File: src/rtl/dsm2_stim_echip65_if.sv
// rtl/dsm2_stim_echip65_if.sv - sample handshake bundle feeding the delta-sigma stimulus modulator
//
// Ports (signals):
//   sample_in     signed input sample, DATA_WIDTH bits (producer -> modulator)
//   sample_valid  sample_in carries a sample (producer -> modulator)
//   sample_ready  modulator takes sample_in this cycle (modulator -> producer)
// Modports: master = sample producer, slave = modulator.
interface dsm2_stim_echip65_if #(
    parameter int DATA_WIDTH = 12
);
    logic signed [DATA_WIDTH-1:0] sample_in;
    logic                         sample_valid;
    logic                         sample_ready;

    modport master (
        output sample_in,
        output sample_valid,
        input  sample_ready
    );

    modport slave (
        input  sample_in,
        input  sample_valid,
        output sample_ready
    );
endinterface

File: src/rtl/dsm2_stim_echip65.sv
// rtl/dsm2_stim_echip65.sv - second-order digital delta-sigma modulator producing a 1-bit stimulus stream
//
// Ports:
//   clk            modulator clock, one output bit per enabled cycle
//   reset          synchronous, active-high; dominates enable and the handshake
//   enable         advance the modulator; when low every register holds
//   smp            sample handshake (slave): sample_in / sample_valid / sample_ready
//   bitstream_out  registered modulator bit (drives the filter-row input)
//   frame_start    one-cycle pulse on the first bit computed from a newly loaded slot
//   overflow       sticky: an integrator clamped
//   underrun       sticky: a sample slot opened without a valid sample
module dsm2_stim_echip65 #(
    parameter int DATA_WIDTH = 12,
    parameter int OSR        = 64,
    parameter int ACC_WIDTH  = DATA_WIDTH + 4
) (
    input  logic                 clk,
    input  logic                 reset,
    input  logic                 enable,
    dsm2_stim_echip65_if.slave   smp,
    output logic                 bitstream_out,
    output logic                 frame_start,
    output logic                 overflow,
    output logic                 underrun
);
    localparam int CNT_W = (OSR > 2) ? $clog2(OSR) : 1;
    localparam int SUM_W = ACC_WIDTH + 2;

    localparam logic [CNT_W-1:0]        CNT_LAST = CNT_W'(OSR - 1);
    localparam logic signed [SUM_W-1:0] FS       = SUM_W'(1 << (DATA_WIDTH - 1));
    localparam logic signed [SUM_W-1:0] ACC_MAX  = SUM_W'((1 << (ACC_WIDTH - 1)) - 1);
    // Bitwise complement of the positive limit is exactly the negative limit.
    localparam logic signed [SUM_W-1:0] ACC_MIN  = ~ACC_MAX;

    logic [CNT_W-1:0]              cnt;
    logic signed [DATA_WIDTH-1:0]  x_hold;
    logic signed [ACC_WIDTH-1:0]   i1;
    logic signed [ACC_WIDTH-1:0]   i2;
    logic                          y;

    logic                          slot_open;
    logic                          accept;
    logic signed [DATA_WIDTH-1:0]  x_eff;
    logic signed [SUM_W-1:0]       fb;
    logic signed [SUM_W-1:0]       sum1;
    logic signed [SUM_W-1:0]       sum2;
    logic signed [ACC_WIDTH-1:0]   i1_next;
    logic signed [ACC_WIDTH-1:0]   i2_next;
    logic                          sat1;
    logic                          sat2;

    assign slot_open        = enable & (cnt == CNT_LAST);
    assign smp.sample_ready = slot_open & ~reset;
    assign accept           = smp.sample_ready & smp.sample_valid;
    assign bitstream_out    = y;

    always_comb begin
        // A sample accepted this cycle already drives the update at this edge,
        // so the new slot's first output bit appears together with frame_start.
        x_eff   = accept ? smp.sample_in : x_hold;
        fb      = y ? FS : -FS;

        sum1    = {{2{i1[ACC_WIDTH-1]}}, i1}
                + {{(SUM_W-DATA_WIDTH){x_eff[DATA_WIDTH-1]}}, x_eff}
                - fb;
        sat1    = 1'b0;
        i1_next = sum1[ACC_WIDTH-1:0];
        if (sum1 > ACC_MAX) begin
            i1_next = ACC_MAX[ACC_WIDTH-1:0];
            sat1    = 1'b1;
        end else if (sum1 < ACC_MIN) begin
            i1_next = ACC_MIN[ACC_WIDTH-1:0];
            sat1    = 1'b1;
        end

        // Second integrator consumes the freshly clamped first integrator.
        sum2    = {{2{i2[ACC_WIDTH-1]}}, i2}
                + {{2{i1_next[ACC_WIDTH-1]}}, i1_next}
                - fb;
        sat2    = 1'b0;
        i2_next = sum2[ACC_WIDTH-1:0];
        if (sum2 > ACC_MAX) begin
            i2_next = ACC_MAX[ACC_WIDTH-1:0];
            sat2    = 1'b1;
        end else if (sum2 < ACC_MIN) begin
            i2_next = ACC_MIN[ACC_WIDTH-1:0];
            sat2    = 1'b1;
        end
    end

    always_ff @(posedge clk) begin
        if (reset) begin
            cnt         <= '0;
            x_hold      <= '0;
            i1          <= '0;
            i2          <= '0;
            y           <= 1'b0;
            frame_start <= 1'b0;
            overflow    <= 1'b0;
            underrun    <= 1'b0;
        end else if (enable) begin
            cnt         <= (cnt == CNT_LAST) ? '0 : cnt + 1'b1;
            if (accept) begin
                x_hold <= smp.sample_in;
            end
            i1          <= i1_next;
            i2          <= i2_next;
            y           <= ~i2_next[ACC_WIDTH-1];
            frame_start <= slot_open;
            if (sat1 | sat2) begin
                overflow <= 1'b1;
            end
            if (smp.sample_ready & ~smp.sample_valid) begin
                underrun <= 1'b1;
            end
        end else begin
            frame_start <= 1'b0;
        end
    end
endmodule

File: src/flat_wrapper.sv
// flat-port wrapper written by rule: the top's interface ports become plain ports
module dsm2_stim_echip65_flat 
#(
    parameter int DATA_WIDTH = 12,
    parameter int OSR        = 64,
    parameter int ACC_WIDTH  = DATA_WIDTH + 4
)
  (clk, reset, enable, bitstream_out, frame_start, overflow, underrun, smp_sample_in, smp_sample_valid, smp_sample_ready);
  dsm2_stim_echip65_if #(.DATA_WIDTH(DATA_WIDTH)) smp_i ();
  input  logic clk;
  input  logic reset;
  input  logic enable;
  output logic bitstream_out;
  output logic frame_start;
  output logic overflow;
  output logic underrun;
  input wire logic [$bits(smp_i.sample_in)-1:0] smp_sample_in;
  input wire logic [$bits(smp_i.sample_valid)-1:0] smp_sample_valid;
  output wire logic [$bits(smp_i.sample_ready)-1:0] smp_sample_ready;
  assign smp_i.sample_in = smp_sample_in;
  assign smp_i.sample_valid = smp_sample_valid;
  assign smp_sample_ready = smp_i.sample_ready;
  dsm2_stim_echip65 #(.DATA_WIDTH(DATA_WIDTH), .OSR(OSR), .ACC_WIDTH(ACC_WIDTH)) u_core (.clk(clk), .reset(reset), .enable(enable), .smp(smp_i), .bitstream_out(bitstream_out), .frame_start(frame_start), .overflow(overflow), .underrun(underrun));
endmodule
File: config.mk
export PLATFORM = asap7
export DESIGN_NAME = dsm2_stim_echip65_flat
export DESIGN_NICKNAME = d
export VERILOG_FILES = /design/src/rtl/dsm2_stim_echip65_if.sv /design/src/rtl/dsm2_stim_echip65.sv /design/src/flat_wrapper.sv
export SDC_FILE = /design/constraint.sdc
export NUM_CORES = 1
export LEC_CHECK = 0
export BUFFER_PORTS_ARGS = -buffer_cell BUFx2_ASAP7_75t_R
export CAP_MARGIN = 20
export CORE_UTILIZATION = 50
export CORNER = BC
export DETAILED_ROUTE_END_ITERATION = 10
export GPL_TIMING_DRIVEN = 0
export PLACE_DENSITY_LB_ADDON = 0.12
export SLEW_MARGIN = 5
export SYNTH_ARGS = -nofsm -noshare
export SYNTH_HDL_FRONTEND = slang
export SYNTH_SLANG_ARGS = --single-unit
File: constraint.sdc
# times in ps, capacitances in fF
create_clock -name clk -period 1710 [get_ports clk]
set_clock_uncertainty 5 [all_clocks]
set_input_delay 342 -clock clk [delete_from_list [all_inputs] [get_ports clk]]
set_output_delay 342 -clock clk [all_outputs]
set_load 2 [all_outputs]
* Word-level counts from Yosys, hierarchy flattened
Index checks and enable logic that the tools add are counted.
Operators by class: add/subtract/negate cells 5, multiply operators 0, div/mod/pow operators 0, $lt $le $gt $ge 4, equality and inequality tests 1, shifts and indexed selects 0, multiplexer cells 11, bitwise logic cells 9, reduce and logical (&&, ||, !) cells 3
Operators with widths (number):
- 2-to-1 mux 16 bit | 4
- greater-than comparator 18 x 16 -> 1 bit (second input constant) | 2
- < comparator 18 x 16 -> 1 bit (second input constant) | 2
- subtractor 18 bit | 2
- 2-to-1 mux 18 bit | 1
- adder 16 x 12 -> 17 bit | 1
- adder 16 x 16 -> 17 bit | 1
- 2-to-1 mux 12 bit | 1
- adder 6 x 1 -> 6 bit (second input constant) | 1
- equality test 6 bit (second input constant) | 1
- 2-to-1 mux 6 bit | 1
- AND 1 bit | 4
- 2-to-1 mux 1 bit | 4
- NOT 1 bit | 4
- AND reduction 2 bit | 2
- OR reduction 2 bit | 1
- OR 1 bit | 1
Word-level totals: register bits 54, bits in latches 0, memory bits (writable) 0, memory bits (read-only) 0, input bits 16, output and inout port bits 5, memories kept 0

* Logic depth before layout (Yosys ltp)
Gate-level depths: netlist (run 1).
depth in word-level cells 17, gate-level depth with buffers 44, depth with buffers taken out 38

* Least setup slack after synthesis (run 1)
OpenSTA, ideal clock, no wires.
kind input-to-reg, from input port enable, to register u_core.overflow, data arrival time 1303.3 ps, data required time 1694.9 ps, setup slack 391.6 ps, stages 40, buffers on the path 5, path through BUFx6f -> INVx4 -> OR5x1 -> BUFx3 -> BUFx6f -> OR5x1 -> OA211x2 -> OR4x1 -> AO221x1 -> AO21x1 -> AND2x2 -> OR4x1 -> AO21x1 -> OA21x2 -> FAx1 -> INVx1 -> OR3x1 -> AO21x1 -> [4 not listed] -> AND3x1 -> OR4x1 -> AOI211x1 -> OA21x2 -> AOI22x1 -> OA21x2 -> MAJx2 -> MAJx2 -> FAx1 -> INVx1 -> AOI22x1 -> FAx1 -> OR2x2 -> AO221x1 -> OA211x2 -> BUFx6f -> OR4x1 -> OA211x2
On the way: cells in the longest elaborated chain, start to end 16, elaborated cells on any way between the ends 20, classes of those cells add/sub (4); order compare (4); mux (7); bitwise (4); reduce/logical (1)
Ends and longest elaborated chain:
- from (decl) | line flat_wrapper.sv:12 | input logic enable;
- AND 1 bit | line dsm2_stim_echip65.sv:52 | assign slot_open = enable & (cnt == CNT_LAST);
- AND 1 bit | line dsm2_stim_echip65.sv:53 | assign smp.sample_ready = slot_open & ~reset;
- AND 1 bit | line dsm2_stim_echip65.sv:54 | assign accept = smp.sample_ready & smp.sample_valid;
- 2-to-1 mux 12 bit
- adder 16 x 12 -> 17 bit | line dsm2_stim_echip65.sv:64 | + {{(SUM_W-DATA_WIDTH){x_eff[DATA_WIDTH-1]}}, x_eff}
- subtractor 18 bit | line dsm2_stim_echip65.sv:65 | - fb;
- < comparator 18 x 16 -> 1 bit | line dsm2_stim_echip65.sv:71 | end else if (sum1 < ACC_MIN) begin
- 2-to-1 mux 16 bit | line dsm2_stim_echip65.sv:71
- 2-to-1 mux 16 bit | line dsm2_stim_echip65.sv:68 | if (sum1 > ACC_MAX) begin
- adder 16 x 16 -> 17 bit | line dsm2_stim_echip65.sv:78 | + {{2{i1_next[ACC_WIDTH-1]}}, i1_next}
- subtractor 18 bit | line dsm2_stim_echip65.sv:79 | - fb;
- < comparator 18 x 16 -> 1 bit | line dsm2_stim_echip65.sv:85 | end else if (sum2 < ACC_MIN) begin
- 2-to-1 mux 1 bit | line dsm2_stim_echip65.sv:85
- 2-to-1 mux 1 bit | line dsm2_stim_echip65.sv:82 | if (sum2 > ACC_MAX) begin
- OR 1 bit | line dsm2_stim_echip65.sv:110 | if (sat1 | sat2) begin
- AND reduction 2 bit (no line) (*)
- to (signal assigned) | line dsm2_stim_echip65.sv:99 | overflow <= 1'b0;
- to (signal assigned) | line dsm2_stim_echip65.sv:111 | overflow <= 1'b1;
- to (decl) | line dsm2_stim_echip65.sv:23 | output logic overflow,
Mark *: on every way between the ends. The rest lies on a longest branch, timed or not. A chain may end at the register's enable or synchronous reset.

* Final worst setup path (run 1)
from input port enable, to register u_core.i2[13]
On the way: cells in the longest elaborated chain, start to end 14, elaborated cells on any way between the ends 16, classes of those cells add/sub (4); order compare (4); mux (5); bitwise (3)
Ends and longest elaborated chain:
- AND 1 bit | line dsm2_stim_echip65.sv:52
- AND 1 bit | line dsm2_stim_echip65.sv:53
- AND 1 bit | line dsm2_stim_echip65.sv:54
- 2-to-1 mux 12 bit
- adder 16 x 12 -> 17 bit | line dsm2_stim_echip65.sv:64
- subtractor 18 bit | line dsm2_stim_echip65.sv:65
- < comparator 18 x 16 -> 1 bit | line dsm2_stim_echip65.sv:71
- 2-to-1 mux 16 bit | line dsm2_stim_echip65.sv:71
- 2-to-1 mux 16 bit | line dsm2_stim_echip65.sv:68
- adder 16 x 16 -> 17 bit | line dsm2_stim_echip65.sv:78
- subtractor 18 bit | line dsm2_stim_echip65.sv:79
- < comparator 18 x 16 -> 1 bit | line dsm2_stim_echip65.sv:85
- 2-to-1 mux 16 bit | line dsm2_stim_echip65.sv:85
- 2-to-1 mux 16 bit | line dsm2_stim_echip65.sv:82
- to (signal assigned) | line dsm2_stim_echip65.sv:107 | i2 <= i2_next;
- to (decl) | line dsm2_stim_echip65.sv:38 | logic signed [ACC_WIDTH-1:0] i2;
Parallel ways exist; a longest one is shown, timed or not.

==> results.sh, run 1 <==
export IMPL_outcome="complete, no violations"
export IMPL_ctsResizeCount=0
export IMPL_detail_route_antenna_nets=0
export IMPL_via_per_inst=8.12
export IMPL_clkTransAtPathRegs_ps=25
export IMPL_hold_viol_final=0
export IMPL_reg2reg_slack_ps=599
export IMPL_rows=47
export IMPL_synth_top_flop_cell="DFFHQNx1"
export IMPL_start_kind="primary input"
export IMPL_r2r_start="u_core.cnt[1]$_SDFFE_PP0P_"
export IMPL_cp_data_required_time_ps=1744
export IMPL_grt_usage_pct=9.98
export IMPL_relSlewSlack_pct=56.6
export IMPL_min_path_type="flop to flop"
export IMPL_routabilityCongestion=0.587
export IMPL_ys_seq_area_share_pct=19.1
export IMPL_htreeDepth=2
export IMPL_r2r_end="u_core.i2[13]$_SDFFE_PP0P_"
export IMPL_ys_ff_latch=54
export IMPL_hp_start="u_core.underrun$_SDFFE_PP0P_"
export IMPL_initial_utilization_pct=50.9
export IMPL_crit_fanout=10
export IMPL_first_iter_violations=179
export IMPL_hold_path_endpoint="u_core.underrun$_SDFFE_PP0P_"
export IMPL_drv_slew=0
export IMPL_clk_latency_ps=47
export IMPL_cp_slowest_cell="FAx1"
export IMPL_placedInstanceArea_um2=86.8
export IMPL_vdd_drop_max_uv=1970
export IMPL_finish_net_count=732
export IMPL_cpPeakStageDelay_ps=97
export IMPL_clock_sinks=54
export IMPL_netlist_instances=683
export IMPL_drcViolationCount=0
export IMPL_final_layout_size_suffix_gt1_share_pct=43.0
export IMPL_grt_remaining_overflow=0
export IMPL_crit_path_frequent_cell="BUFx6f"
export IMPL_crit_path_end_kind="flop"
export IMPL_yosysTopAreaCell="DFFHQNx1"
export IMPL_cts_tree="done"
export IMPL_rr_worst_depth=39
export IMPL_dieWidth_um=14.9
export IMPL_firstDrtPassIters=4
export IMPL_synthArstFlopShare_pct=0
export IMPL_die_h_um=14.9
export IMPL_p_leak_nw=60.1
export IMPL_rsz0062_at_grt="no"
export IMPL_ys_warn_count=1
export IMPL_max_slew_worst_pin_slew_ps=139
export IMPL_synth_area_leaders="DFFHQNx1 19%, XNOR2x2 8.0%, NAND2x1 5.9%, OA211x2 5.8%, AO21x1 5.0%"
export IMPL_p_per_area_nw_per_um2=4970
export IMPL_dpl_hpwl_um=1460
export IMPL_core_um2=162
export IMPL_cts_buffers=5
export IMPL_crit_type="primary input to flop"
export IMPL_die_area_um2=221
export IMPL_min_path_cells=2
export IMPL_cts_root_buffer="BUFx4"
export IMPL_wl_per_cell_um=2.32
export IMPL_path_buf_inv=9
export IMPL_synth_cell_types=46
export IMPL_grt_max_degree=18
export IMPL_crit_arrival_ps=1407
export IMPL_vias=6527
export IMPL_design_area_um2=87.6
export IMPL_finalSetupTns_ps=0
export IMPL_syn_avg_cell_area_um2=0.121
export IMPL_setup_viol=0
export IMPL_hold_buffers=0
export IMPL_post_route_min_period_ps=1373
export IMPL_synthesis_area_um2=82.7
export IMPL_maxCapViolations=0
export IMPL_netlist_top_cells_count="56 x INVx1, 56 x NAND2x1, 54 x DFFHQNx1"
export IMPL_routed_wl_um=1860
export IMPL_finalCritPeriodShare_pct=80.3
export IMPL_syn_nets=706
export IMPL_synth_top_area_share_pct=19.1
export IMPL_io_pins=21
export IMPL_clockBufferDepth=2
export IMPL_area_growth_pct=6.00
export IMPL_post_cts_setup_buffers=0
export IMPL_cp_top_family="compound AO/OA/AOI/OAI gates"
export IMPL_grt_pass1_vias=5818
export IMPL_io_buffers=19
export IMPL_finalPower_mw=0.435
export IMPL_n_antenna_cell=0
export IMPL_max_freq_mhz=728
export IMPL_grt_pass1_wl_um=2880
export IMPL_holdWs_ps=42.2
## worst min-delay path: stages, from the launching register on
cell and delay (ps):
DFFHQNx1 37, INVx1 7, OA21x2 16
## worst max-delay path by stage
| stage | depth (start not counted) | to | from | slack (ps) |
|---|---|---|---|---|
| final | 41 | u_core.i2[13]$_SDFFE_PP0P_ | enable | 337 |
| after global routing | 41 | u_core.i2[13]$_SDFFE_PP0P_ | enable | 314 |
| after CTS | 41 | u_core.i2[13]$_SDFFE_PP0P_ | enable | 356 |
| after detailed placement | 41 | u_core.i2[13]$_SDFFE_PP0P_ | enable | 302 |
| after global placement | 41 | u_core.i2[13]$_SDFFE_PP0P_ | enable | 313 |
| after floorplan | 40 | u_core.overflow$_SDFFE_PP0P_ | enable | 392 |
## power breakdown
part / switching [mW] / internal, mW
clock: 0.0180 / 0.00954
sequential: 0.0135 / 0.0636
combinational: 0.163 / 0.167
## layer usage
layer	track usage (%)	share of wire, %	vias up	wire length [um]
M7	0	0	-	0
M6	0	0	0	0
M5	1.63	1.4	0	26
M4	2.31	9.9	25	185
M3	20.5	50	359	929
M2	23.7	39	3647	720
M1	-	-	2496	-
## layout by cell type (no fill, tap or decap), types with 2 or more instances in the layout
cell type | Yosys | final
AO31x2 | 9 | 9
FAx1 | 7 | 7
AOI22x1 | 3 | 3
OA222x2 | 2 | 2
AND3x1 | 18 | 18
NOR3x1 | 2 | 2
OA21x2 | 24 | 24
AO221x1 | 8 | 8
BUFx2 | 30 | 49
AO22x1 | 3 | 3
OA22x2 | 3 | 3
AO21x1 | 47 | 47
AOI211x1 | 8 | 8
DFFHQNx1 | 54 | 54
XOR2x2 | 11 | 11
OAI21x1 | 11 | 11
OR2x2 | 35 | 35
OR5x1 | 12 | 12
MAJx2 | 20 | 20
OA31x2 | 4 | 4
BUFx6f | 6 | 6
NAND3x1 | 5 | 5
OA211x2 | 41 | 41
AOI21x1 | 12 | 12
OR3x1 | 27 | 27
OR4x1 | 17 | 17
NOR2x1 | 28 | 28
NAND2x1 | 56 | 56
AND4x1 | 14 | 14
INVx5 | 0 | 2
BUFx4 | 0 | 5
INVx1 | 56 | 56
BUFx3 | 3 | 3
AND2x2 | 37 | 37
XNOR2x2 | 41 | 41
AO32x1 | 14 | 14
AO211x2 | 4 | 4
## kinds of logic after synthesis
logic type               Yosys count  share of synthesized area (%)
flip-flops                        54                           19.1
adder cells (fa/ha/maj)           27                           4.90
AO/OA/AOI/OAI                    199                           29.9
buffers and inverters             96                           7.09
XOR/XNOR                          53                           10.3
AND/OR/NAND/NOR                  254                           28.8
## sequential cells by signal (all words and copies together), names as in the netlist
register and flops:
u_core.x_hold 12, u_core.frame_start 1, u_core.i1 16, u_core.overflow 1, u_core.i2 16, u_core.bitstream_out 1, u_core.cnt 6, u_core.underrun 1
## area by class of cell
cell class	count	area, um^2
Buffer	39	3.32
Clock buffer	6	0.627
Inverter	57	2.54
Timing Repair Buffer	19	1.39
Clock inverter	2	0.204
Fill cell	906	74.8
Tap cell	94	2.74
Multi-Input combinational cell	533	61.0
Sequential cell	54	15.7
## stage by stage
step	std cells	utilization [%]	worst slack, ps
4_1_cts	804	53.9	356
3_3_place_gp	796	53.4	313
6_report	804	53.9	337
3_5_place_dp	796	53.4	302
5_1_grt	804	53.9	314
2_1_floorplan	683	-	392
No activity file was read; power rests on OpenSTA's default activity.
==> inputs of run 2 (changes only) <==
--- a/config.mk
+++ b/config.mk
@@ -5,6 +5,7 @@
 export SDC_FILE = /design/constraint.sdc
 export NUM_CORES = 1
 export LEC_CHECK = 0
+export ABC_AREA = 1
 export BUFFER_PORTS_ARGS = -buffer_cell BUFx2_ASAP7_75t_R
 export CAP_MARGIN = 20
 export CORE_UTILIZATION = 50
==> constraint.sdc (replaced) <==
# times in ps, capacitances in fF
create_clock -name clk -period 1170 [get_ports clk]
set_clock_uncertainty 5 [all_clocks]
set_input_delay 234 -clock clk [delete_from_list [all_inputs] [get_ports clk]]
set_output_delay 234 -clock clk [all_outputs]
set_load 2 [all_outputs]
==> run 2 against run 1 <==
Global-route usage down 0.15 points. Core utilization decreased by 0.36 points. Sequential share of layout area decreased by 3.2 points. Critical path depth grew 4. Synthesized area increased by 23%. Cell area increased by 22%. Register-to-register slack got worse by 360 ps. Worst setup slack worse by 240 ps. Routed wire length increased by 13%. Die area rose by 20%.
==> results.sh, run 2 <==
export IMPL_detail_route_antenna_nets=0
export IMPL_dr_wl_m4_um=86
export IMPL_yosysTopAreaCell="DFFHQNx1"
export IMPL_vias=7191
export IMPL_hold_path_endpoint="u_core.cnt[3]$_SDFFE_PP0P_"
export IMPL_drv_slew=0
export IMPL_maxCapViolations=0
export IMPL_io_pins=21
export IMPL_biggestRegsByFlops="u_core.i1 x16, u_core.i2 x16, u_core.x_hold x12"
export IMPL_first_iter_violations=87
export IMPL_finalCritPeriodShare_pct=91.4
export IMPL_n_antenna_cell=0
export IMPL_path_buf_inv=9
export IMPL_cts_root_buffer="BUFx4"
export IMPL_grt_remaining_overflow=0
export IMPL_reg2reg_slack_ps=243
export IMPL_rsz0062_at_grt="no"
export IMPL_die_h_um=16.3
export IMPL_outcome="complete, no violations"
export IMPL_min_path_type="flop to flop"
export IMPL_grt_pass1_wl_um=3330
export IMPL_r2r_start="u_core.cnt[0]$_SDFFE_PP0P_"
export IMPL_ys_warn_count=1
export IMPL_start_kind="primary input"
export IMPL_layout_common_cells="143 x INVx1, 117 x OAI21x1, 113 x AOI21x1"
export IMPL_ys_seq_area_share_pct=15.5
export IMPL_io_buffers=17
export IMPL_synth_top_flop_cell="DFFHQNx1"
export IMPL_synthesis_area_um2=102
export IMPL_final_layout_size_suffix_gt1_share_pct=19.8
export IMPL_cts_tree="done"
export IMPL_synthArstFlopShare_pct=0
export IMPL_clock_sinks=54
export IMPL_r2r_end="u_core.i2[14]$_SDFFE_PP0P_"
export IMPL_rows=52
export IMPL_die_area_um2=264
export IMPL_relSlewSlack_pct=71.5
export IMPL_wl_per_cell_um=2.05
export IMPL_drcViolationCount=0
export IMPL_netlist_instances=897
export IMPL_routed_wl_um=2100
export IMPL_cpPeakStageDelay_ps=44
export IMPL_syn_nets=920
export IMPL_setup_viol=0
export IMPL_syn_avg_cell_area_um2=0.113
export IMPL_cp_data_required_time_ps=1203
export IMPL_max_slew_worst_pin_slew_ps=91.1
export IMPL_finalSetupTns_ps=0
export IMPL_firstDrtPassIters=3
export IMPL_hold_buffers=0
export IMPL_dr_wl_m3_um=1070
export IMPL_core_um2=199
export IMPL_nFillCells=1185
export IMPL_max_freq_mhz=936
export IMPL_grt_max_degree=17
export IMPL_cp_slowest_cell="FAx1"
export IMPL_clkTransAtPathRegs_ps=25
export IMPL_synth_area_leaders="DFFHQNx1 16%, OAI21x1 13%, AOI21x1 13%, NAND3x1 8.4%, NAND2x1 8.2%"
export IMPL_ys_ff_latch=54
export IMPL_grt_pass1_vias=6690
export IMPL_initial_utilization_pct=50.9
export IMPL_fin_ws_ps=101
export IMPL_crit_path_end_kind="flop"
export IMPL_crit_arrival_ps=1102
export IMPL_dp_slack_ps=55.4
export IMPL_synth_top_area_share_pct=15.5
export IMPL_post_cts_setup_buffers=0
export IMPL_finish_net_count=944
export IMPL_layout_commonest_cell="INVx1"
export IMPL_hp_start="u_core.cnt[3]$_SDFFE_PP0P_"
export IMPL_crit_fanout=10
export IMPL_netlist_top_cells_count="143 x INVx1, 117 x OAI21x1, 113 x AOI21x1"
export IMPL_dpl_hpwl_um=1760
export IMPL_grt_usage_pct=9.83
export IMPL_clockBufferDepth=2
export IMPL_cp_top_family="compound AO/OA/AOI/OAI gates"
export IMPL_hold_viol_final=0
export IMPL_ctsResizeCount=0
export IMPL_crit_start="enable"
export IMPL_crit_type="primary input to flop"
export IMPL_rr_worst_depth=43
export IMPL_m2_length_um=923
export IMPL_via_per_inst=7.01
export IMPL_dieWidth_um=16.3
export IMPL_routabilityCongestion=0.570
export IMPL_yosysMostFrequentCell="INVx1"
export IMPL_clk_latency_ps=47
export IMPL_min_path_cells=1
export IMPL_area_growth_pct=5.24
export IMPL_cts_buffers=5
export IMPL_synth_cell_types=34
export IMPL_post_route_util_pct=53.6
export IMPL_post_route_min_period_ps=1069
export IMPL_htreeDepth=2
-- run 2: area by class of cell --
class,count,area [um^2],area share [%]
repair buffers,17,1.24,1.16
well taps,104,3.03,2.84
plain buffers,40,4.27,4.00
flip-flops and latches,54,15.7,14.7
clock buffers,7,0.977,0.914
multi-input cells,656,75.0,70.2
inverters,147,6.53,6.11
clock inverters,1,0.0729,0.0682
-- run 2: stage by stage --
step                hold slack (ps)  cells  area (um^2)
global placement               31.1   1018          106
floorplan                      30.6    897          102
CTS                            32.7   1026          107
detailed placement             32.1   1018          106
global route                   34.7   1026          107
finish                         32.6   1026          107
-- run 2: how the worst max path moves through the flow --
| stage | end | cells after the start |
|---|---|---|
| final | u_core.i2[14]$_SDFFE_PP0P_ | 45 |
| after global routing | u_core.i2[8]$_SDFFE_PP0P_ | 44 |
| after CTS | u_core.i2[14]$_SDFFE_PP0P_ | 45 |
| after detailed placement | u_core.i2[14]$_SDFFE_PP0P_ | 45 |
| after global placement | u_core.i2[5]$_SDFFE_PP0P_ | 45 |
| after floorplan | u_core.i2[10]$_SDFFE_PP0P_ | 45 |
-- run 2: routing by layer --
layer | part of all wire (%) | track usage [%]
M6 | 0 | 0
M2 | 44 | 23.7
M7 | 0 | 0
M4 | 4.1 | 1.26
M3 | 51 | 20.9
M5 | 1.0 | 1.28
-- run 2: cells by family after synthesis --
group / share of synthesized area [%]
XOR/XNOR: 5.69
flip-flops: 15.5
AO/OA/AOI/OAI: 35.1
adder cells (fa/ha/maj): 1.54
buffers and inverters: 10.6
AND/OR/NAND/NOR: 31.5
Power of run 2 is left out: the tool's default activity adds up to more than one toggle a clock period on the data nets, which glitch-free logic cannot reach.
==> inputs of run 3 (changes only) <==
--- a/config.mk
+++ b/config.mk
@@ -5,7 +5,6 @@
 export SDC_FILE = /design/constraint.sdc
 export NUM_CORES = 1
 export LEC_CHECK = 0
-export ABC_AREA = 1
 export BUFFER_PORTS_ARGS = -buffer_cell BUFx2_ASAP7_75t_R
 export CAP_MARGIN = 20
 export CORE_UTILIZATION = 50
==> run 3 against run 2 <==
Die area is 16% lower. Maximum frequency is 6.5% lower. Cell area is 16% lower. Final cell count is 21% lower. Core utilization is 1.4 points higher. Clock-buffer cell count is 2 lower. Worst setup slack worse by 74 ps. Non-clock buffer count is 13 higher. Routed wire length is 11% lower. Critical path depth is 1 lower.
==> results.sh, run 3 (synthesis results as in run 1) <==
export IMPL_area_growth_pct=7.97
export IMPL_clockBufferDepth=2
export IMPL_clk_latency_ps=47
export IMPL_dieWidth_um=14.9
export IMPL_cpPeakStageDelay_ps=45
export IMPL_rsz0062_at_grt="no"
export IMPL_r2r_start="u_core.cnt[0]$_SDFFE_PP0P_"
export IMPL_hold_path_endpoint="u_core.underrun$_SDFFE_PP0P_"
export IMPL_die_h_um=14.9
export IMPL_finalSetupTns_ps=0
export IMPL_dp_slack_ps=-129
export IMPL_finalPower_mw=0.669
export IMPL_fin_ws_ps=27.0
export IMPL_rr_worst_depth=42
export IMPL_die_area_um2=221
export IMPL_nFillCells=914
export IMPL_vias=6474
export IMPL_outcome="complete, no violations"
export IMPL_routabilityCongestion=0.587
export IMPL_dr_wl_m4_um=158
export IMPL_clock_sinks=54
export IMPL_p_leak_nw=61.8
export IMPL_relSlewSlack_pct=80.7
export IMPL_drv_slew=0
export IMPL_hp_start="u_core.underrun$_SDFFE_PP0P_"
export IMPL_finish_net_count=744
export IMPL_path_buf_inv=12
export IMPL_cp_top_family="compound AO/OA/AOI/OAI gates"
export IMPL_htreeDepth=2
export IMPL_cp_data_required_time_ps=1204
export IMPL_r2r_end="u_core.i2[13]$_SDFFE_PP0P_"
export IMPL_wl_per_cell_um=2.29
export IMPL_io_buffers=19
export IMPL_reg2reg_slack_ps=176
export IMPL_post_route_min_period_ps=1143
export IMPL_drcViolationCount=0
export IMPL_max_slew_worst_pin_slew_ps=61.7
export IMPL_design_area_um2=89.2
export IMPL_max_freq_mhz=875
export IMPL_routed_wl_um=1870
export IMPL_start_kind="primary input"
export IMPL_io_pins=21
export IMPL_grt_pass1_wl_um=2950
export IMPL_maxCapViolations=0
export IMPL_grt_remaining_overflow=0
export IMPL_grt_max_degree=17
export IMPL_hold_viol_final=0
export IMPL_layout_common_cells="56 x INVx1, 56 x NAND2x1, 54 x DFFHQNx1"
export IMPL_crit_arrival_ps=1177
export IMPL_min_path_cells=2
export IMPL_p_per_area_nw_per_um2=7500
export IMPL_core_um2=162
export IMPL_dr_wl_m3_um=940
export IMPL_final_layout_size_suffix_gt1_share_pct=44.8
export IMPL_vdd_drop_max_uv=3640
export IMPL_cts_root_buffer="BUFx4"
export IMPL_first_iter_violations=251
export IMPL_hold_buffers=0
export IMPL_placedInstanceArea_um2=87.5
export IMPL_cts_buffers=5
export IMPL_crit_fanout=10
export IMPL_crit_type="primary input to flop"
export IMPL_post_route_util_pct=55.0
export IMPL_initial_utilization_pct=50.9
export IMPL_grt_usage_pct=10.2
export IMPL_crit_path_frequent_cell="BUFx3"
export IMPL_n_antenna_cell=0
export IMPL_cts_tree="done"
export IMPL_m2_length_um=738
export IMPL_dpl_hpwl_um=1470
export IMPL_finalCritPeriodShare_pct=97.7
export IMPL_firstDrtPassIters=4
export IMPL_crit_cells=44
export IMPL_grt_pass1_vias=5944
export IMPL_clkTransAtPathRegs_ps=24
export IMPL_detail_route_antenna_nets=0
export IMPL_min_path_type="flop to flop"
export IMPL_via_per_inst=7.94
export IMPL_crit_path_end_kind="flop"
export IMPL_setup_viol=0
export IMPL_cp_slowest_cell="FAx1"
export IMPL_biggestRegsByFlops="u_core.i1 x16, u_core.i2 x16, u_core.x_hold x12"
export IMPL_rows=47
## run 3: cell count changes in the layout (fill, tap and decap cells not counted), moves of 19 or more
cell     previous run  this run
OAI21x1           117        11
OA211x2             3        41
XNOR2x2             3        41
XOR2x2             33        11
NAND2x1            95        56
AND2x2              8        37
NOR2x1             75        22
NAND3x1            53         5
OR2x2               3        35
AOI21x1           113        12
MAJx2               1        20
INVx1             143        56
OR3x1               0        27
## run 3: where the power goes
group          total [mW]  internal (mW)  switching [mW]  leakage [nW]
sequential          0.113         0.0929          0.0198          8.74
combinational       0.520          0.267           0.253          52.5
clock              0.0366         0.0116          0.0250         0.511
total               0.669          0.372           0.298          61.8
## run 3: what timing repair did
action,in CTS,in global routing
endpoints found under the setup margin,16,16
resized for setup,0,2
gates cloned,0,0
pin swaps,1,5
setup buffers,4,8
## run 3: routing by layer
metal | GRT usage [%] | share of wire, % | vias up
M7 | 0 | 0 | -
M6 | 0 | 0 | 0
M5 | 1.63 | 1.6 | 0
M4 | 1.92 | 8.5 | 26
M3 | 21.3 | 50 | 325
M2 | 24.0 | 40 | 3604
M1 | - | - | 2519
## run 3: final cells by class
cell class	instances	area (um^2)	share of cell area [%]
inverter	57	2.55	2.86
buffer	39	3.67	4.12
tap	94	2.74	3.07
clock inverter	2	0.175	0.196
multi-input combinational	533	61.4	68.8
sequential	54	15.7	17.6
clock buffer	5	0.510	0.572
timing repair buffer	31	2.43	2.73
## run 3: through the flow
step | std cells | hold WS, ps
2_1_floorplan | 683 | 41.0
3_3_place_gp | 796 | 41.1
3_5_place_dp | 796 | 41.5
4_1_cts | 807 | 42.9
5_1_grt | 815 | 45.0
6_report | 815 | 42.9
## run 3: how the worst max path moves through the flow
stage | from | end
after global placement | reset | u_core.i2[13]$_SDFFE_PP0P_
final | enable | u_core.i2[13]$_SDFFE_PP0P_
after global routing | enable | u_core.i2[13]$_SDFFE_PP0P_
after detailed placement | reset | u_core.i2[13]$_SDFFE_PP0P_
after floorplan | enable | u_core.overflow$_SDFFE_PP0P_
after CTS | reset | u_core.i2[13]$_SDFFE_PP0P_
## run 3: worst register-to-register path, delay by kind of cell, from the launching register on
kind / cells / stage delay (ps)
and+or+nand+nor: 10 / 247
AOI/OAI and AO/OA: 17 / 344
DFF: 1 / 51
adders and majority gates: 5 / 168
buffers and inverters: 10 / 171
